This design was run with a modified .lib file in place of the original IHP SG13G2 PDK's. Gate delays, capacitances and power were changed (see the excerpt below), so these are not the results of the original IHP SG13G2. The PDK's .lef, .gds and wire RC files are unchanged.

### config.mk
export PLATFORM = ihp-sg13g2
export DESIGN_NAME = incr_result_fifo
export DESIGN_NICKNAME = d
export VERILOG_FILES = /design/src/rtl/incr_result_fifo.sv
export SDC_FILE = /design/constraint.sdc
export NUM_CORES = 1
export LEC_CHECK = 0
export ABC_CLOCK_PERIOD_IN_PS = 2600
export BUFFER_PORTS_ARGS = -buffer_cell sg13g2_buf_2
export CORE_MARGIN = 24
export CORE_UTILIZATION = 35
export DETAILED_ROUTE_END_ITERATION = 10
export LIB_FILES = /design/modified/sg13g2_stdcell_typ_1p20V_25C.lib
export PLACE_DENSITY = 0.58
export SLEW_MARGIN = 20
export SYNTH_ARGS = -nofsm -noshare
export SYNTH_HDL_FRONTEND = slang
export SYNTH_SLANG_ARGS = --single-unit
### constraint.sdc
create_clock -name clk -period 2.6 [get_ports clk]
set_input_delay 0.39 -clock clk [delete_from_list [all_inputs] [get_ports clk]]
set_output_delay 0.39 -clock clk [all_outputs]
set_load 0.05 [all_outputs]
### src/rtl/incr_result_fifo.sv
// Capture FIFO for incrementer results with a valid/ready drain port,
// plus a saturating running sum, a wrapping sample count and a sticky clamp flag.
module incr_result_fifo #(
    parameter int WIDTH = 16,
    parameter int DEPTH = 4,
    parameter int ACC_W = 24,
    parameter int CNT_W = 8
) (
    input  logic                       clk,
    input  logic                       rst_n,
    input  logic [WIDTH-1:0]           in_data,
    input  logic                       in_valid,
    output logic                       in_ready,
    output logic [WIDTH-1:0]           out_data,
    output logic                       out_valid,
    input  logic                       out_ready,
    input  logic                       clr,
    output logic [ACC_W-1:0]           acc,
    output logic [CNT_W-1:0]           cnt,
    output logic                       sat,
    output logic [$clog2(DEPTH):0]     level
);

    localparam int PTR_W = $clog2(DEPTH);
    localparam int LVL_W = $clog2(DEPTH) + 1;

    // Handshake: a transfer happens on a rising edge where valid && ready;
    // the producer holds valid/data until accepted, and ready never looks at valid.
    logic [WIDTH-1:0] mem [DEPTH];
    logic [PTR_W-1:0] wr_ptr;
    logic [PTR_W-1:0] rd_ptr;
    logic             push;
    logic             pop;

    assign in_ready  = (level != LVL_W'(DEPTH));
    assign out_valid = (level != '0);
    assign push      = in_valid && in_ready;
    assign pop       = out_valid && out_ready;
    assign out_data  = mem[rd_ptr];

    // Storage carries no reset; entries are only visible through level.
    always_ff @(posedge clk) begin
        if (push) begin
            mem[wr_ptr] <= in_data;
        end
    end

    always_ff @(posedge clk or negedge rst_n) begin
        if (!rst_n) begin
            wr_ptr <= '0;
            rd_ptr <= '0;
            level  <= '0;
        end else begin
            if (push) begin
                wr_ptr <= wr_ptr + PTR_W'(1);
            end
            if (pop) begin
                rd_ptr <= rd_ptr + PTR_W'(1);
            end
            case ({push, pop})
                2'b10:   level <= level + LVL_W'(1);
                2'b01:   level <= level - LVL_W'(1);
                default: level <= level;
            endcase
        end
    end

    // Clear is applied before the add, so clr with a push restarts from that sample.
    logic [ACC_W:0]   acc_base;
    logic [ACC_W:0]   acc_sum;
    logic [ACC_W-1:0] acc_next;
    logic [CNT_W-1:0] cnt_next;
    logic             sat_next;

    always_comb begin
        acc_base = clr ? '0 : {1'b0, acc};
        acc_sum  = acc_base + (ACC_W+1)'(in_data);
        acc_next = acc_base[ACC_W-1:0];
        cnt_next = clr ? '0 : cnt;
        sat_next = clr ? 1'b0 : sat;
        if (push) begin
            cnt_next = cnt_next + CNT_W'(1);
            if (acc_sum[ACC_W]) begin
                acc_next = '1;
                sat_next = 1'b1;
            end else begin
                acc_next = acc_sum[ACC_W-1:0];
            end
        end
    end

    always_ff @(posedge clk or negedge rst_n) begin
        if (!rst_n) begin
            acc <= '0;
            cnt <= '0;
            sat <= 1'b0;
        end else begin
            acc <= acc_next;
            cnt <= cnt_next;
            sat <= sat_next;
        end
    end

endmodule

### ihp-sg13g2_excerpts/config.mk
# Some lines of ihp-sg13g2/config.mk
# The design's config.mk overrides what is set with ?=.
export DONT_USE_CELLS += \
sg13g2_lgcp_1 \
sg13g2_sighold \
sg13g2_slgcp_1 \
sg13g2_dfrbp_2
export CORE_MARGIN ?= 17.5
export PLACE_DENSITY ?= 0.65
export MIN_ROUTING_LAYER    ?= Metal2
export MAX_ROUTING_LAYER    ?= Metal5
### ihp-sg13g2_excerpts/tech.lef
# Some lines of ihp-sg13g2/lef/sg13g2_tech.lef
LAYER Metal1
  TYPE ROUTING ;
  DIRECTION HORIZONTAL ;
  PITCH 0.42 ;
  WIDTH 0.16 ;
END Metal1
LAYER Metal2
  TYPE ROUTING ;
  DIRECTION VERTICAL ;
  PITCH 0.48 ;
  WIDTH 0.20 ;
END Metal2
LAYER Metal3
  TYPE ROUTING ;
  DIRECTION HORIZONTAL ;
  PITCH 0.42 ;
  WIDTH 0.20 ;
END Metal3
LAYER Metal4
  TYPE ROUTING ;
  DIRECTION VERTICAL ;
  PITCH 0.48 ;
  WIDTH 0.20 ;
END Metal4
LAYER Metal5
  TYPE ROUTING ;
  DIRECTION HORIZONTAL ;
  PITCH 0.42 ;
  WIDTH 0.20 ;
END Metal5
# Some lines of ihp-sg13g2/lef/sg13g2_stdcell.lef
SITE CoreSite
  CLASS CORE ;
  SIZE 0.48 BY 3.78 ;
END CoreSite
### ihp-sg13g2_excerpts/setRC.tcl
# Some lines of ihp-sg13g2/setRC.tcl
# kohm/um and pF/um, for estimates until the routed wires are extracted.
set_layer_rc -layer Metal2 -resistance 2.53519E-03 -capacitance 1.69121E-04
set_layer_rc -layer Metal3 -resistance 1.54329E-03 -capacitance 1.82832E-04
set_layer_rc -layer Metal4 -resistance 6.31424E-04 -capacitance 1.66454E-04
set_layer_rc -layer Metal5 -resistance 6.84051E-04 -capacitance 8.57431E-05
set_wire_rc -signal -resistance 2.07259E-03 -capacitance 1.73072E-04
set_wire_rc -clock -resistance 2.48603E-03 -capacitance 1.44812E-04
### ihp-sg13g2_excerpts/modified/cells.lib
/* modified .lib: these are not the original PDK's values */
/* An excerpt, not the whole library; the values are the modified ones that the flow read. It holds,
   for a selection of cell families, the type with the most total area after synthesis (run 1). Some
   cells of the worst setup path after synthesis (run 1) are included. Some of that path's arcs have
   their delay table, with only the index points near the path's slews and loads. Of an arc's
   conditions, only those that set its delay on the path are kept. Further tables are examples, with
   their first few index points only. Other cells, attributes and tables are omitted. */
/* /design/modified/sg13g2_stdcell_typ_1p20V_25C.lib (modified) */
library (sg13g2_stdcell_typ_1p20V_25C) {
  delay_model : table_lookup;
  capacitive_load_unit (1,pf);
  leakage_power_unit : "1pW";
  time_unit : "1ns";
  voltage_unit : "1V";
  nom_voltage : 1.2;
  power_lut_template (POWER_7x7ds1) {
    variable_1 : input_transition_time;
    variable_2 : total_output_net_capacitance;
  }
  lu_table_template (TIMING_DELAY_7x7ds1) {
    variable_1 : input_net_transition;
    variable_2 : total_output_net_capacitance;
  }
  power_lut_template (passive_POWER_7x1ds1) {
    variable_1 : input_transition_time;
  }
  cell (sg13g2_a21oi_1) {
    area : 9.072;
    cell_leakage_power : 96.1607;
    pin (Y) {
      direction : "output";
      function : "!((A1*A2)+B1)";
      timing () {
        related_pin : "A1";
        timing_sense : negative_unate;
        timing_type : combinational;
        cell_rise (TIMING_DELAY_7x7ds1) {
          index_1 ("0.0186, 0.0966, 0.174");
          index_2 ("0.001, 0.0234, 0.039");
          values ( \
            "0.0487866, 0.185851, 0.279485", \
            "0.0755537, 0.219608, 0.313684", \
            "0.0902061, 0.24799, 0.343262" \
          );
        }
      }
    }
    pin (A1) {
      direction : "input";
      capacitance : 0.00274267;
    }
    pin (A2) {
      direction : "input";
      capacitance : 0.00277504;
    }
    pin (B1) {
      direction : "input";
      capacitance : 0.00261924;
    }
  }
  cell (sg13g2_and2_1) {
    area : 9.072;
    cell_leakage_power : 158.251;
    pin (X) {
      direction : "output";
      function : "(A*B)";
      timing () {
        related_pin : "B";
        timing_sense : positive_unate;
        timing_type : combinational;
        cell_rise (TIMING_DELAY_7x7ds1) {
          index_1 ("0.3294, 0.6408, 1.263");
          index_2 ("0.001, 0.0234");
          values ( \
            "0.240624, 0.35579", \
            "0.305985, 0.433298", \
            "0.391717, 0.539601" \
          );
        }
      }
    }
    pin (A) {
      direction : "input";
      capacitance : 0.0020849;
    }
    pin (B) {
      direction : "input";
      capacitance : 0.00207962;
    }
  }
  cell (sg13g2_buf_8) {
    area : 23.5872;
    cell_leakage_power : 422.541;
    pin (X) {
      direction : "output";
      function : "A";
      timing () {
        related_pin : "A";
        timing_sense : positive_unate;
        timing_type : combinational;
        cell_rise (TIMING_DELAY_7x7ds1) {
          index_1 ("0.0186, 0.0966, 0.174");
          index_2 ("0.001, 0.1872");
          values ( \
            "0.0748663, 0.172473", \
            "0.125529, 0.224711", \
            "0.15849, 0.260303" \
          );
        }
      }
    }
    pin (A) {
      direction : "input";
      capacitance : 0.00650999;
    }
  }
  cell (sg13g2_dfrbpq_1) {
    area : 48.9888;
    cell_leakage_power : 505.411;
    pin (Q) {
      direction : "output";
      function : "IQ";
      timing () {
        related_pin : "CLK";
        timing_sense : non_unate;
        timing_type : rising_edge;
        cell_rise (TIMING_DELAY_7x7ds1) {
          index_1 ("0.0186, 0.0966");
          index_2 ("0.039, 0.0648");
          values ( \
            "0.360226, 0.457969", \
            "0.412262, 0.509519" \
          );
        }
      }
    }
    pin (CLK) {
      direction : "input";
      capacitance : 0.00274198;
      internal_power () {
        rise_power (passive_POWER_7x1ds1) {
          index_1 ("0.0186, 0.0966");
          values ( \
            "0.0086165, 0.00831519" \
          );
        }
      }
    }
    pin (D) {
      direction : "input";
      capacitance : 0.00140542;
    }
    pin (RESET_B) {
      direction : "input";
      capacitance : 0.00503579;
    }
    ff (IQ,IQN) {
      clear : "RESET_B'";
      clocked_on : "CLK";
      next_state : "D";
    }
  }
  cell (sg13g2_inv_1) {
    area : 5.4432;
    cell_leakage_power : 41.5821;
    pin (Y) {
      direction : "output";
      function : "!(A)";
      timing () {
        related_pin : "A";
        timing_sense : negative_unate;
        timing_type : combinational;
        cell_rise (TIMING_DELAY_7x7ds1) {
          index_1 ("0.0186, 0.0966, 0.174");
          index_2 ("0.001, 0.0234, 0.039");
          values ( \
            "0.0353713, 0.146023, 0.220396", \
            "0.0685134, 0.219092, 0.296428", \
            "0.08507, 0.276972, 0.363328" \
          );
        }
      }
    }
    pin (A) {
      direction : "input";
      capacitance : 0.00301082;
    }
  }
  cell (sg13g2_mux2_1) {
    area : 18.144;
    cell_leakage_power : 179.827;
    pin (X) {
      direction : "output";
      function : "(!S*A0)+(S*A1)";
      timing () {
        related_pin : "A0";
        timing_sense : positive_unate;
        timing_type : combinational;
        cell_rise (TIMING_DELAY_7x7ds1) {
          index_1 ("0.0186, 0.0966");
          index_2 ("0.001, 0.0234, 0.039");
          values ( \
            "0.135307, 0.256255, 0.332279", \
            "0.196129, 0.317647, 0.393837" \
          );
        }
      }
      internal_power () {
        related_pin : "S";
        rise_power (POWER_7x7ds1) {
          index_1 ("0.0186, 0.0966");
          index_2 ("0.001, 0.0234, 0.039");
          values ( \
            "0.00925831, 0.00964652, 0.00967457", \
            "0.00916514, 0.00953366, 0.00959323" \
          );
        }
      }
    }
    pin (A0) {
      direction : "input";
      capacitance : 0.00294738;
    }
    pin (A1) {
      direction : "input";
      capacitance : 0.00305769;
    }
    pin (S) {
      direction : "input";
      capacitance : 0.00535333;
    }
  }
  cell (sg13g2_nand2_1) {
    area : 7.2576;
    cell_leakage_power : 73.9335;
    pin (Y) {
      direction : "output";
      function : "!(A*B)";
      timing () {
        related_pin : "B";
        timing_sense : negative_unate;
        timing_type : combinational;
        cell_rise (TIMING_DELAY_7x7ds1) {
          index_1 ("0.0186, 0.0966, 0.174");
          index_2 ("0.039, 0.0648");
          values ( \
            "0.214993, 0.329928", \
            "0.286601, 0.40193", \
            "0.350099, 0.469718" \
          );
        }
      }
    }
    pin (A) {
      direction : "input";
      capacitance : 0.00268391;
    }
    pin (B) {
      direction : "input";
      capacitance : 0.00276965;
    }
  }
  cell (sg13g2_nand4_1) {
    area : 10.8864;
    pin (Y) {
      direction : "output";
      function : "!(A*B*C*D)";
      timing () {
        related_pin : "D";
        timing_sense : negative_unate;
        timing_type : combinational;
        cell_fall (TIMING_DELAY_7x7ds1) {
          index_1 ("0.0186, 0.0966, 0.174, 0.3294");
          index_2 ("0.001, 0.0234");
          values ( \
            "0.13356, 0.420033", \
            "0.175158, 0.466876", \
            "0.203665, 0.504632", \
            "0.245509, 0.569964" \
          );
        }
      }
    }
    pin (A) {
      direction : "input";
      capacitance : 0.00267006;
    }
    pin (B) {
      direction : "input";
      capacitance : 0.00279962;
    }
    pin (C) {
      direction : "input";
      capacitance : 0.00281704;
    }
    pin (D) {
      direction : "input";
      capacitance : 0.00278939;
    }
  }
  cell (sg13g2_nor2_1) {
    area : 7.2576;
    cell_leakage_power : 49.7541;
    pin (Y) {
      direction : "output";
      function : "!(A+B)";
      timing () {
        related_pin : "A";
        timing_sense : negative_unate;
        timing_type : combinational;
        cell_fall (TIMING_DELAY_7x7ds1) {
          index_1 ("0.0186, 0.0966");
          index_2 ("0.001, 0.0234");
          values ( \
            "0.0269073, 0.0820257", \
            "0.0550373, 0.131874" \
          );
        }
      }
    }
    pin (A) {
      direction : "input";
      capacitance : 0.00264539;
    }
    pin (B) {
      direction : "input";
      capacitance : 0.00253958;
    }
  }
  cell (sg13g2_o21ai_1) {
    area : 9.072;
    cell_leakage_power : 141.837;
    pin (Y) {
      direction : "output";
      function : "!((A1+A2)*B1)";
      timing () {
        related_pin : "A1";
        timing_sense : negative_unate;
        timing_type : combinational;
        cell_rise (TIMING_DELAY_7x7ds1) {
          index_1 ("0.0186, 0.0966, 0.174");
          index_2 ("0.001, 0.0234, 0.039");
          values ( \
            "0.0995938, 0.333204, 0.493166", \
            "0.142069, 0.381488, 0.541871", \
            "0.169687, 0.42281, 0.583781" \
          );
        }
      }
      internal_power () {
        related_pin : "B1";
        rise_power (POWER_7x7ds1) {
          index_1 ("0.0186, 0.0966");
          index_2 ("0.001, 0.0234, 0.039");
          values ( \
            "0.00177792, 0.00231708, 0.00230907", \
            "0.00161691, 0.00206929, 0.0021102" \
          );
        }
      }
    }
    pin (A1) {
      direction : "input";
      capacitance : 0.00279839;
    }
    pin (A2) {
      direction : "input";
      capacitance : 0.0027727;
    }
    pin (B1) {
      direction : "input";
      capacitance : 0.00266399;
    }
  }
  cell (sg13g2_or2_2) {
    area : 10.8864;
    cell_leakage_power : 122.727;
    pin (X) {
      direction : "output";
      function : "(A+B)";
      timing () {
        related_pin : "A";
        timing_sense : positive_unate;
        timing_type : combinational;
        cell_rise (TIMING_DELAY_7x7ds1) {
          index_1 ("0.0186, 0.0966, 0.174");
          index_2 ("0.001, 0.0468, 0.078");
          values ( \
            "0.076564, 0.158915, 0.209117", \
            "0.12434, 0.207575, 0.257758", \
            "0.156977, 0.242676, 0.292776" \
          );
        }
      }
    }
    pin (A) {
      direction : "input";
      capacitance : 0.00275082;
    }
    pin (B) {
      direction : "input";
      capacitance : 0.00255767;
    }
  }
  cell (sg13g2_tiehi) {
    area : 7.2576;
    cell_leakage_power : 50.5175;
    pin (L_HI) {
      direction : "output";
      function : "1";
    }
  }
  cell (sg13g2_xnor2_1) {
    area : 14.5152;
    cell_leakage_power : 212.296;
    pin (Y) {
      direction : "output";
      function : "!(A^B)";
    }
    pin (A) {
      direction : "input";
      capacitance : 0.00601532;
    }
    pin (B) {
      direction : "input";
      capacitance : 0.00544449;
    }
  }
  cell (sg13g2_xor2_1) {
    area : 14.5152;
    pin (X) {
      direction : "output";
      function : "(A^B)";
      timing () {
        related_pin : "B";
        timing_sense : positive_unate;
        timing_type : combinational;
        when : "!A";
        cell_fall (TIMING_DELAY_7x7ds1) {
          index_1 ("0.174, 0.3294");
          index_2 ("0.001, 0.0234");
          values ( \
            "0.156117, 0.230909", \
            "0.191373, 0.269816" \
          );
        }
      }
    }
    pin (A) {
      direction : "input";
      capacitance : 0.00614744;
    }
    pin (B) {
      direction : "input";
      capacitance : 0.0054951;
    }
  }
}
# results with the modified .lib
* After elaboration in Yosys (flattened, before gate mapping)
Memories as Yosys holds them, arrays and structs flattened.
Index checks and enable logic that the tools add are counted.
** Storage, ports and cells
- RAM bits :: 64
- Output and inout bits :: 54
- Bits in latches :: 0
- Input port bits :: 21
- Logic and storage cells :: 31
- ROM bits :: 0
- Memories :: 1
- Flip-flop bits (word level) :: 40
** Memories
- mem :: words 4, width 16, read ports 1, clocked after Yosys merged registers in 0, wr ports 1, RTL line 29 : logic [WIDTH-1:0] mem [DEPTH];
** Operators by class
- Equal/unequal tests :: 3
- $lt $le $gt $ge :: 0
- Reductions and logical operators :: 4
- Div/mod/pow operators :: 0
- Bitwise logic cells :: 0
- $mul :: 0
- Add/subtract/negate cells :: 6
- Mux-type cells :: 11
- Shift-type cells :: 0
** Operators by type and width (count)
- two-way mux 24 bit :: 3
- adder 24 x 16 -> 25 bit :: 1
- two-way mux 8 bit :: 2
- adder 8 x 1 -> 8 bit, second input constant :: 1
- case mux 3 bit (2 select lines) :: 1
- two-way mux 1 bit :: 5
- adder 2 x 1 -> 2 bit, second input constant :: 2
- adder 3 x 1 -> 3 bit, second input constant :: 1
- inequality test 3 bit, second input constant :: 1
- nonzero test 3 bit :: 1
- subtractor 3 x 1 -> 3 bit, second input constant :: 1
- == test 2 x 1 -> 1 bit, second input constant :: 1
- == test 2 bit, second input constant :: 1
- logical AND 1 bit :: 2
- nonzero test 2 bit :: 1

* Depth between registers and ports, before layout
Gate-level depths: netlist (run 1).
- Depth after elaboration :: 4
- Gate-level depth with buffers :: 13
- Mapped depth without buffers :: 9

* Worst setup path after synthesis (run 1)
No wires, ideal clock.
- Path type :: reg2reg
- From :: register level[0]
- To :: register cnt[7]
- Buffers on the path :: 2
- Data required time :: 2430 ps
- Clock period less this slack :: 2552 ps
- Path slack :: 48 ps
- Cell stages (with the launch flop) :: 11
- Arrival time :: 2383 ps
- Setup time :: 170 ps
- Cell sequence :: dfrbpq_1 > buf_4 > nor2_1 > nand2_1 > and2_1 > buf_8 > nand4_1 > nor2_1 > nand4_1 > xor2_1 > nor2_1
** Between the ends
- Cells in the longest elaborated chain, start to end :: 3
** RTL lines
- start, declared :: RTL line 21 : output logic [$clog2(DEPTH):0] level
- start signal, assigned :: RTL line 61 : 2'b10: level <= level + LVL_W'(1);
- start signal, assigned :: RTL line 62 : 2'b01: level <= level - LVL_W'(1);
- start signal, assigned :: RTL line 63 : default: level <= level;
- inequality test 3 bit :: RTL line 35 : assign in_ready = (level != LVL_W'(DEPTH));
- via in_ready :: RTL line 13 : output logic in_ready,
- logical AND 1 bit :: RTL line 37 : assign push = in_valid && in_ready;
- two-way mux 8 bit :: RTL line 81 : if (push) begin
- via cnt_next[7] :: RTL line 72 : logic [CNT_W-1:0] cnt_next;
- end signal, assigned :: RTL line 99 : cnt <= cnt_next;
- end, declared :: RTL line 19 : output logic [CNT_W-1:0] cnt,
The timed path passes the listed nets, and every way through them passes these cells.
A chain may end at the register's enable or synchronous reset.

* Final worst setup path (run 1)
- From :: register acc[6]
- To :: register acc[5]
** Between the ends
- Cells in the longest elaborated chain, start to end :: 4
** RTL lines
- start, declared :: RTL line 18 : output logic [ACC_W-1:0] acc,
- start signal, assigned :: RTL line 98 : acc <= acc_next;
- two-way mux 24 bit :: RTL line 76 : acc_base = clr ? '0 : {1'b0, acc};
- adder 24 x 16 -> 25 bit :: RTL line 77 : acc_sum = acc_base + (ACC_W+1)'(in_data);
- two-way mux 24 bit :: RTL line 83 : if (acc_sum[ACC_W]) begin
- two-way mux 24 bit :: RTL line 81
- via acc_next[5] :: RTL line 71 : logic [ACC_W-1:0] acc_next;
The timed path passes the listed nets, and every way through them passes these cells.

* The excerpt's cells in the synthesized netlist (run 1)
** Cells by type
- dfrbpq_1 :: count 104, area 5094.8 um^2
- mux2_1 :: count 50, area 907.2 um^2
- o21ai_1 :: count 69, area 626.0 um^2
- nand2_1 :: count 57, area 413.7 um^2
- nor2_1 :: count 42, area 304.8 um^2
- xnor2_1 :: count 19, area 275.8 um^2
- xor2_1 :: count 19, area 275.8 um^2
- buf_8 :: count 11, area 259.5 um^2
- and2_1 :: count 23, area 208.7 um^2
- a21oi_1 :: count 22, area 199.6 um^2
- inv_1 :: count 13, area 70.8 um^2
- or2_2 :: count 4, area 43.5 um^2
- nand4_1 :: count 3, area 32.7 um^2
- tiehi :: count 1, area 7.3 um^2
- types not in the excerpt (28) :: count 197, area 2595.8 um^2
- all cells :: count 634, area 11315.8 um^2

* Worst setup path after synthesis (run 1), arc by arc
No wires, ideal clock.
** Start of the path
- Path type :: reg2reg
- Clock arrival at the launching flip-flop :: 0.0000 ns
** Arc by arc
- dfrbpq_1 :: pins CLK->Q, edges rise->rise, slew at the input 0.0000 ns, output load 0.0529 pF, arc delay 0.4007 ns
- buf_4 :: pins A->X, edges rise->rise, slew at the input 0.3012 ns, output load 0.0262 pF, arc delay 0.2690 ns
- nor2_1 :: pins A->Y, edges rise->fall, slew at the input 0.0735 ns, output load 0.0027 pF, arc delay 0.0519 ns
- nand2_1 :: pins B->Y, edges fall->rise, slew at the input 0.0323 ns, output load 0.0577 pF, arc delay 0.3107 ns
- and2_1 :: pins B->X, edges rise->rise, slew at the input 0.3943 ns, output load 0.0066 pF, arc delay 0.2838 ns
- buf_8 :: pins A->X, edges rise->rise, slew at the input 0.0777 ns, output load 0.0224 pF, arc delay 0.1246 ns
- nand4_1 :: pins D->Y, edges rise->fall, slew at the input 0.0366 ns, output load 0.0079 pF, arc delay 0.2318 ns
- nor2_1 :: pins B->Y, edges fall->rise, slew at the input 0.2747 ns, output load 0.0141 pF, arc delay 0.2082 ns
- nand4_1 :: pins D->Y, edges rise->fall, slew at the input 0.1832 ns, output load 0.0054 pF, arc delay 0.2656 ns
- xor2_1 :: pins B->X, edges fall->fall, slew at the input 0.2347 ns, output load 0.0025 pF, arc delay 0.1749 ns
- nor2_1 :: pins B->Y, edges fall->rise, slew at the input 0.0850 ns, output load 0.0014 pF, arc delay 0.0615 ns
** At the end point
- Arrival time :: 2.3827 ns
- Data required time :: 2.4305 ns
- Path slack :: 0.0478 ns

# results with the modified .lib
==> results_dict.tcl, run 1 <==
set metrics [dict create \
    run_status "finished, violations left" \
    violations "max-fanout violations" \
    power_leakage_uw 1.05 \
    synth_sequential_area_ratio 0.450 \
    critical_path_peak_fanout 8 \
    fmaxAchievable_mhz 429 \
    cts_htree_levels 4 \
    route.final.wire_length_um 23100 \
    whs_endpoint "level[1]" \
    hold_path_startpoint "out_ready" \
    period_needed_ns 2.33 \
    taps 0 \
    hold-path-cell-count 3 \
    pin_count_of_the_biggest_net_entering_global_routing 17 \
    cp.required_ns 2.77 \
    timing.critical_path.from_type "register" \
    power_per_cell_area_nw_per_um2 451 \
    fanout_violations 1 \
    synth_commonest_cells "dfrbpq_1 (104), o21ai_1 (69), nand2_1 (57)" \
    num_antenna_cells 0 \
    post_synth.cell_area_avg_um2 17.8 \
    gr-total-overflow 0 \
    die_w_um 228 \
    layout-drive-gt1-share 0.167 \
    finalSetupViolations 0 \
    place_hpwl_um 18300 \
    fp-row-count 46 \
    netlist.area_leader.share 0.450 \
    max-slew-margin-rel 0.822 \
    synth.mux.area_fraction 0.141 \
    power.ir.vdd_worst_uv 4180 \
    final-hold-violation-count 0 \
    via_count 4950 \
    timing.max_cap.violations 0 \
    floorplan.die_area_um2 51900 \
    dr.first_iter.drc_count 285 \
    netlist_instances 634 \
    grt_antenna_before_repair 0 \
    grtUsageTotal 0.0604 \
    io_pins 75 \
    ctsHoldBuffers 0 \
    final.setup_skew_ns 0.0167 \
    synthesized_cell_area_um2 11300 \
    rsz0062_at_grt "false" \
    detail_route.vias_per_cell 6.12 \
    cts-buffers-inserted 17 \
    synth_comb_area_leader "simple AND/OR/NAND/NOR gates" \
    tritoncts_clock_tree "built" \
    period_share 0.897 \
    cp_data_arrival_time_ns 2.50 \
    clock_tree.buffer_depth 2 \
    post_synth_xor_area_fraction 0.0487 \
    drcViolationCount 0 \
    tightestPinTransition_ns 0.445 \
    yosys.cell_types.count 42 \
    gp_routability_congestion 0.512 \
    start_util 0.363 \
    synth_flop_cell "dfrbpq_1" \
    hold_slack_ns 0.359 \
    detail-route-antenna-nets 0 \
    r2r_setup_slack_ns 0.27 \
    synth.most_common_cell "dfrbpq_1" \
    drt_first_pass_iters 4 \
    post_synth_and_or_nand_nor_area_fraction 0.157 \
    synth_top_cell_by_area "dfrbpq_1" \
    final.fill_count 1897 \
    netlist_top_cells_area "dfrbpq_1 (45%), mux2_1 (8.0%), o21ai_1 (5.5%)" \
    synth-seq-cells 104 \
    cts_root_buffer "buf_8" \
    worst_setup_hold_path_clk_slew_ns 0.04 \
    cts_sinks 104 \
    worst_hold_path_type "in -> reg" \
    reg2reg_depth 11 \
    worstSkewPairLatency_ns 0.38 \
    io_buffer_count 74 \
    wire_length_of_the_first_global_routing_pass_um 35700 \
    yosysWarningCount 1 \
    drt-wirelength-per-cell_um 28.5 \
    design.final.nets 824 \
    crit-reg2reg-capture "acc[5]" \
    r2r_start "acc[6]" \
    crit_type "reg -> reg" \
    grt_pass1_vias 5161 \
    sum_of_negative_setup_slack_ns 0 \
    slew_violations 0 \
    height_of_the_die_um 228 \
    flow.area_growth_from_synthesis_pct 15.7 \
    critical_path.endpoint_type "register" \
    core_area_um2 31200 \
    synth_compound_area_frac 0.124 \
]
-- kinds of logic after synthesis --
kind of cell / after synthesis
and+or+nand+nor: 205
AOI/OAI and AO/OA: 136
DFF: 104
buffers and inverters: 80
muxes: 70
xor gates and xnor gates: 38
other: 1
-- area by class of cell --
| class | instances | area [um^2] | area share |
|---|---|---|---|
| sequential | 104 | 5090 | 0.389 |
| tie | 64 | 464 | 0.0355 |
| inverter | 15 | 88.9 | 0.00679 |
| timing repair buffer | 152 | 1260 | 0.0959 |
| multi-input combinational | 449 | 5320 | 0.407 |
| clock buffer | 25 | 865 | 0.0661 |
-- critical path: stages, from the launching register on --
cell and delay [ns]:
dfrbpq_1 0.36, xor2_1 0.18, a22oi_1 0.08, o21ai_1 0.20, nand4_1 0.24, o21ai_1 0.19
buf_2 0.17, a21oi_2 0.10, nor2b_2 0.13, buf_2 0.22, a221oi_1 0.07, o21ai_1 0.16
-- what timing repair did --
item,in CTS,in global routing
resized for setup,0,1
setup buffers,0,1
endpoints found under the setup margin,0,8
-- where the power goes --
part	switching (uW)	internal (uW)
combinational	1330	891
sequential	274	2350
clock	440	621
total	2040	3860
-- metal layers --
| metal | global-route usage | wire (um) | vias up |
|---|---|---|---|
| Metal5 | 0 | 0 | - |
| Metal4 | 0.00212 | 655 | 0 |
| Metal3 | 0.0988 | 10500 | 116 |
| Metal2 | 0.146 | 11900 | 2256 |
| Metal1 | - | - | 2578 |
-- state kept, by name (all words and copies together), names as in the netlist --
name,flops
mem,64
cnt,8
level,3
acc,24
sat,1
rd_ptr,2
wr_ptr,2
-- metrics by stage --
stage               worst slack [ns]  total power (uW)  utilization  instances  area (um^2)
CTS                            0.191              6000        0.419        808        13100
detailed placement            0.0595              4910        0.391        783        12200
floorplan                     0.0478              4350            -        697        11800
global placement              0.0822              4860        0.391        783        12200
global route                 0.00242              6260        0.419        809        13100
finish                         0.269              5900        0.419        809        13100
-- worst max path at each step --
stage	start	end	slack [ns]	cells past startpoint
global route	acc[6]	acc[5]	0.002	11
CTS	acc[4]	acc[5]	0.19	10
floorplan	level[0]	cnt[7]	0.05	10
detailed placement	in_data[0]	acc[5]	0.06	11
global placement	clr	acc[4]	0.08	12
finish	acc[6]	acc[5]	0.27	11
-- layout by cell type (no fill, tap or decap), types with 12 or more instances in the layout --
master    netlist  layout
a21oi_1        22      22
a221oi_1       12      12
a22oi_1        17      17
and2_1         23      23
buf_1          26      68
buf_16          2      16
buf_2          21      84
dfrbpq_1      104     104
inv_1          13      13
mux2_1         50      50
mux4_1         16      16
nand2_1        57      57
nand3_1        16      16
nor2_1         42      42
nor2b_1        20      20
o21ai_1        69      69
tiehi           1      64
xnor2_1        19      19
xor2_1         19      19
Note: power is estimated with default switching activity, not from simulation.
==> inputs of run 2 (changes only) <==
--- a/config.mk
+++ b/config.mk
@@ -5,13 +5,13 @@
 export SDC_FILE = /design/constraint.sdc
 export NUM_CORES = 1
 export LEC_CHECK = 0
-export ABC_CLOCK_PERIOD_IN_PS = 2600
+export ABC_CLOCK_PERIOD_IN_PS = 2050
 export BUFFER_PORTS_ARGS = -buffer_cell sg13g2_buf_2
-export CORE_MARGIN = 24
-export CORE_UTILIZATION = 35
+export CORE_MARGIN = 20
+export CORE_UTILIZATION = 50
 export DETAILED_ROUTE_END_ITERATION = 10
 export LIB_FILES = /design/modified/sg13g2_stdcell_typ_1p20V_25C.lib
-export PLACE_DENSITY = 0.58
+export PLACE_DENSITY = 0.79
 export SLEW_MARGIN = 20
 export SYNTH_ARGS = -nofsm -noshare
 export SYNTH_HDL_FRONTEND = slang
==> constraint.sdc (replaced) <==
create_clock -name clk -period 2.05 [get_ports clk]
set_input_delay 0.3075 -clock clk [delete_from_list [all_inputs] [get_ports clk]]
set_output_delay 0.3075 -clock clk [all_outputs]
set_load 0.05 [all_outputs]
# results with the modified .lib
==> results_dict.tcl, run 2 (synthesis results as in run 1) <==
set metrics [dict create \
    flow.area_growth_from_synthesis_pct 24.4 \
    critical_path.endpoint "acc[20]" \
    wirelength_metal2_um 12900 \
    finalSetupViolations 24 \
    drt_first_pass_iters 4 \
    rsz0062_at_grt "true" \
    detail_route.vias_per_cell 6.15 \
    dr.first_iter.drc_count 303 \
    pin_count_of_the_biggest_net_entering_global_routing 17 \
    fanout_violations 1 \
    r2r_start "acc[7]" \
    drt-wirelength-per-cell_um 26.4 \
    route.final.wire_length_um 24000 \
    core_area_um2 22100 \
    slew_violations 0 \
    r2r_setup_slack_ns -0.25 \
    total_chip_power_uw 7730 \
    grt_pass1_vias 5573 \
    start_util 0.511 \
    leading_cell_types_in_the_layout_fill_and_taps_excluded "buf_1 (145), buf_2 (92), dfrbpq_1 (88)" \
    violations "max-fanout violations, negative setup slack" \
    taps 0 \
    run_status "finished, violations left" \
    height_of_the_die_um 190 \
    worst_hold_path_type "in -> async" \
    final-hold-violation-count 0 \
    cts_htree_levels 4 \
    sum_of_negative_setup_slack_ns -4.37 \
    tritoncts_clock_tree "built" \
    biggestRegsByFlops "mem: 64 flops, acc: 24 flops, cnt: 8 flops" \
    final.setup_skew_ns 0.00474 \
    max-slew-margin-rel 0.842 \
    tightestPinTransition_ns 0.397 \
    io_buffer_count 74 \
    cp.required_ns 2.24 \
    cts_root_buffer "buf_8" \
    wl_metal3_um 9800 \
    design.final.nets 914 \
    largest_register_ff_count 64 \
    worstSkewPairLatency_ns 0.37 \
    period_share 1.12 \
    crit_type "reg -> reg" \
    place_hpwl_um 18100 \
    cts-buffers-inserted 17 \
    detail-route-antenna-nets 0 \
    cts_sinks 104 \
    die_w_um 190 \
    critPathLaunch "acc[7]" \
    drcViolationCount 0 \
    power.ir.vdd_worst_uv 7720 \
    critical_path_peak_fanout 5 \
    gp_routability_congestion 0.527 \
    wire_length_of_the_first_global_routing_pass_um 37300 \
    fmaxAchievable_mhz 435 \
    cp_data_arrival_time_ns 2.49 \
    layout-drive-gt1-share 0.205 \
    fp-row-count 39 \
    grtUsageTotal 0.0881 \
    floorplan.die_area_um2 36300 \
    timing.max_cap.violations 0 \
    postLayoutSetupSlackWorst_ns -0.250 \
    ctsHoldBuffers 0 \
    timing.critical_path.from_type "register" \
    clock_tree.buffer_depth 2 \
    via_count 5570 \
    reg2reg_depth 11 \
    io_pins 75 \
    power_leakage_uw 0.521 \
    grt_antenna_before_repair 0 \
    worst_setup_hold_path_clk_slew_ns 0.04 \
    num_antenna_cells 0 \
    crit-reg2reg-capture "acc[20]" \
    critical_path.endpoint_type "register" \
    detailroute.wirelength.metal4_um 1240 \
    most_flops_register "mem" \
    period_needed_ns 2.30 \
    final_common_cell "buf_1" \
    gr-total-overflow 0 \
    power_per_cell_area_nw_per_um2 549 \
]
run 2: area by class of cell:
type / count / area (um^2)
sequential: 104 / 5120
fill: 1068 / 8070
multi-input combinational: 449 / 5390
inverter: 15 / 88.9
tie: 64 / 464
timing repair buffer: 242 / 2090
clock buffer: 32 / 916
run 2: worst max-delay path, cell delays in order (launching register included):
cell	delay, ns
dfrbpq_2	0.28
buf_1	0.12
nor2b_1	0.07
a22oi_1	0.10
o21ai_1	0.23
nand4_1	0.27
o21ai_1	0.21
buf_2	0.17
a21oi_2	0.09
buf_8	0.13
nor3_2	0.12
mux2_1	0.35
run 2: worst min path at each step:
stage / endpoint / depth (start not counted)
final: cnt[0] / 1
after global routing: cnt[0] / 1
after CTS: cnt[0] / 1
after detailed placement: acc[23] / 2
after global placement: acc[23] / 2
after floorplan: mem[1][15] / 2
run 2: layer usage:
metal / track usage / part of all wire / vias up
Metal1: - / - / 2767
Metal2: 0.232 / 0.54 / 2569
Metal3: 0.130 / 0.41 / 234
Metal4: 0.00161 / 0.052 / 0
Metal5: 0 / 0 / -
run 2: report_power, final:
group / switching [uW] / internal (uW)
Clock: 559 / 809
Sequential: 397 / 3000
Combinational: 1760 / 1210
run 2: metrics by stage:
| step | worst slack (ns) | hold WS (ns) | area [um^2] | instances | util |
|---|---|---|---|---|---|
| floorplan | -0.0807 | 0.384 | 11900 | 697 | - |
| global placement | -0.185 | 0.394 | 12800 | 849 | 0.577 |
| detailed placement | -0.305 | 0.391 | 12800 | 849 | 0.577 |
| CTS | -0.0891 | 0.168 | 13900 | 893 | 0.628 |
| global route | -0.372 | 0.154 | 14100 | 906 | 0.636 |
| finish | -0.250 | 0.180 | 14100 | 906 | 0.636 |
run 2: timing repair:
| action | 4_1_cts | 5_1_grt |
|---|---|---|
| gates resized for setup | 17 | 13 |
| endpoints found under the setup margin | 39 | 58 |
| setup buffers | 13 | 14 |
| pin swaps | 14 | 20 |
==> inputs of run 3 (changes only) <==
--- a/config.mk
+++ b/config.mk
@@ -11,6 +11,7 @@
 export CORE_UTILIZATION = 50
 export DETAILED_ROUTE_END_ITERATION = 10
 export LIB_FILES = /design/modified/sg13g2_stdcell_typ_1p20V_25C.lib
+export MAX_ROUTING_LAYER = Metal4
 export PLACE_DENSITY = 0.79
 export SLEW_MARGIN = 20
 export SYNTH_ARGS = -nofsm -noshare
# results with the modified .lib
==> results_dict.tcl, run 3 (synthesis results as in run 1) <==
set metrics [dict create \
    final_cell_area_um2 14100 \
    cts_sinks 104 \
    cts_htree_levels 4 \
    via_count 5533 \
    pin_count_of_the_biggest_net_entering_global_routing 17 \
    die_w_um 190 \
    place_hpwl_um 18100 \
    gr-total-overflow 0 \
    tightestPinTransition_ns 0.397 \
    slew_violations 0 \
    wire_length_of_the_first_global_routing_pass_um 37500 \
    cts_root_buffer "buf_8" \
    largest_register_ff_count 64 \
    biggestRegsByFlops "mem: 64 flops, acc: 24 flops, cnt: 8 flops" \
    rsz0062_at_grt "true" \
    run_status "finished, violations left" \
    drt_first_pass_iters 5 \
    cp.required_ns 2.25 \
    period_share 1.12 \
    drt-wirelength-per-cell_um 26.4 \
    period_needed_ns 2.29 \
    fmaxAchievable_mhz 437 \
    grtUsageTotal 0.123 \
    critical_path.endpoint_type "register" \
    worstSkewPairLatency_ns 0.37 \
    worst_hold_path_type "in -> async" \
    timing.max_cap.violations 0 \
    power_per_cell_area_nw_per_um2 549 \
    design.final.nets 914 \
    reg2reg_depth 11 \
    timing.critical_path.from_type "register" \
    route.final.wire_length_um 23900 \
    floorplan.die_area_um2 36300 \
    leading_cell_types_in_the_layout_fill_and_taps_excluded "buf_1 (145), buf_2 (92), dfrbpq_1 (88)" \
    grt_pass1_vias 5585 \
    taps 0 \
    final.setup_skew_ns 0.00482 \
    io_pins 75 \
    start_util 0.511 \
    tritoncts_clock_tree "built" \
    final-hold-violation-count 0 \
    gp_routability_congestion 0.659 \
    num_antenna_cells 0 \
    dr.first_iter.drc_count 348 \
    clock_tree.buffer_depth 2 \
    height_of_the_die_um 190 \
    detailroute.wirelength.metal4_um 1280 \
    crit_type "reg -> reg" \
    dpl-instance-area_um2 12800 \
    detail_route.vias_per_cell 6.11 \
    finalSetupViolations 24 \
    cp_data_arrival_time_ns 2.49 \
    ctsHoldBuffers 0 \
    cts-buffers-inserted 17 \
    max-slew-margin-rel 0.842 \
    worst_setup_hold_path_clk_slew_ns 0.04 \
    final.fill_count 1068 \
    wl_metal3_um 9770 \
    grt_antenna_before_repair 0 \
    postLayoutSetupSlackWorst_ns -0.240 \
    hold_slack_ns 0.179 \
    most_flops_register "mem" \
    io_buffer_count 74 \
    fanout_violations 1 \
    fp-row-count 39 \
    violations "max-fanout violations, negative setup slack" \
    drcViolationCount 0 \
    flow.area_growth_from_synthesis_pct 24.4 \
    core_area_um2 22100 \
    power_leakage_uw 0.521 \
    critical_path_peak_fanout 5 \
    power.ir.vdd_worst_uv 7750 \
    detail-route-antenna-nets 0 \
    layout-drive-gt1-share 0.205 \
    wirelength_metal2_um 12800 \
    final_common_cell "buf_1" \
]
run 3: cell counts in the layout (fill, tap and decap cells not counted):
Identical to the previous run, type by type.
run 3: per-layer routing:
metal | GRT usage | share of wire
Metal5 | - | 0
Metal4 | 0.000989 | 0.054
Metal3 | 0.130 | 0.41
Metal2 | 0.234 | 0.54
run 3: per-stage QoR:
stage	setup slack [ns]	std cells	setup TNS, ns	total power (uW)	utilization
floorplan	-0.0807	697	-0.181	5570	-
global placement	-0.185	849	-3.26	6160	0.577
detailed placement	-0.305	849	-5.14	6280	0.577
CTS	-0.0891	893	-0.676	7720	0.628
global route	-0.372	906	-7.52	8110	0.636
finish	-0.240	906	-4.31	7730	0.636
run 3: area by class of cell:
cell class / instances / area, um^2 / area share
repair buffers: 242 / 2090 / 0.149
tie cells: 64 / 464 / 0.0330
flip-flops and latches: 104 / 5120 / 0.364
multi-input cells: 449 / 5390 / 0.383
inverters: 15 / 88.9 / 0.00632
clock buffers: 32 / 916 / 0.0651
run 3: worst paths after layout:
check / from / endpoint / slack, ns
min: rst_n / cnt[0] / 0.18
max in group asynchronous: rst_n / acc[8] / 1.10
min reg2reg: acc[23] / acc[23] / 0.43
max: acc[7] / acc[20] / -0.24
min in group clk: out_ready / level[1] / 0.25
max reg2reg: acc[7] / acc[20] / -0.24
run 3: repair_timing:
item,in CTS,in global routing
gates resized for setup,17,13
hold endpoints to repair,0,0
pin swaps,14,20
setup endpoints to repair,39,59
setup buffers,13,14
run 3: worst max-delay path, cell delays in order, from the launching register on:
cell      delay [ns]
dfrbpq_2        0.28
buf_1           0.12
nor2b_1         0.07
a22oi_1         0.10
o21ai_1         0.23
nand4_1         0.27
o21ai_1         0.21
buf_2           0.17
a21oi_2         0.09
buf_8           0.13
nor3_2          0.12
mux2_1          0.34
run 3: power breakdown:
part / internal [uW] / switching (uW) / total [uW]
clock network: 809 / 560 / 1370
logic: 1210 / 1760 / 2970
registers: 3000 / 398 / 3400
total: 5020 / 2710 / 7730
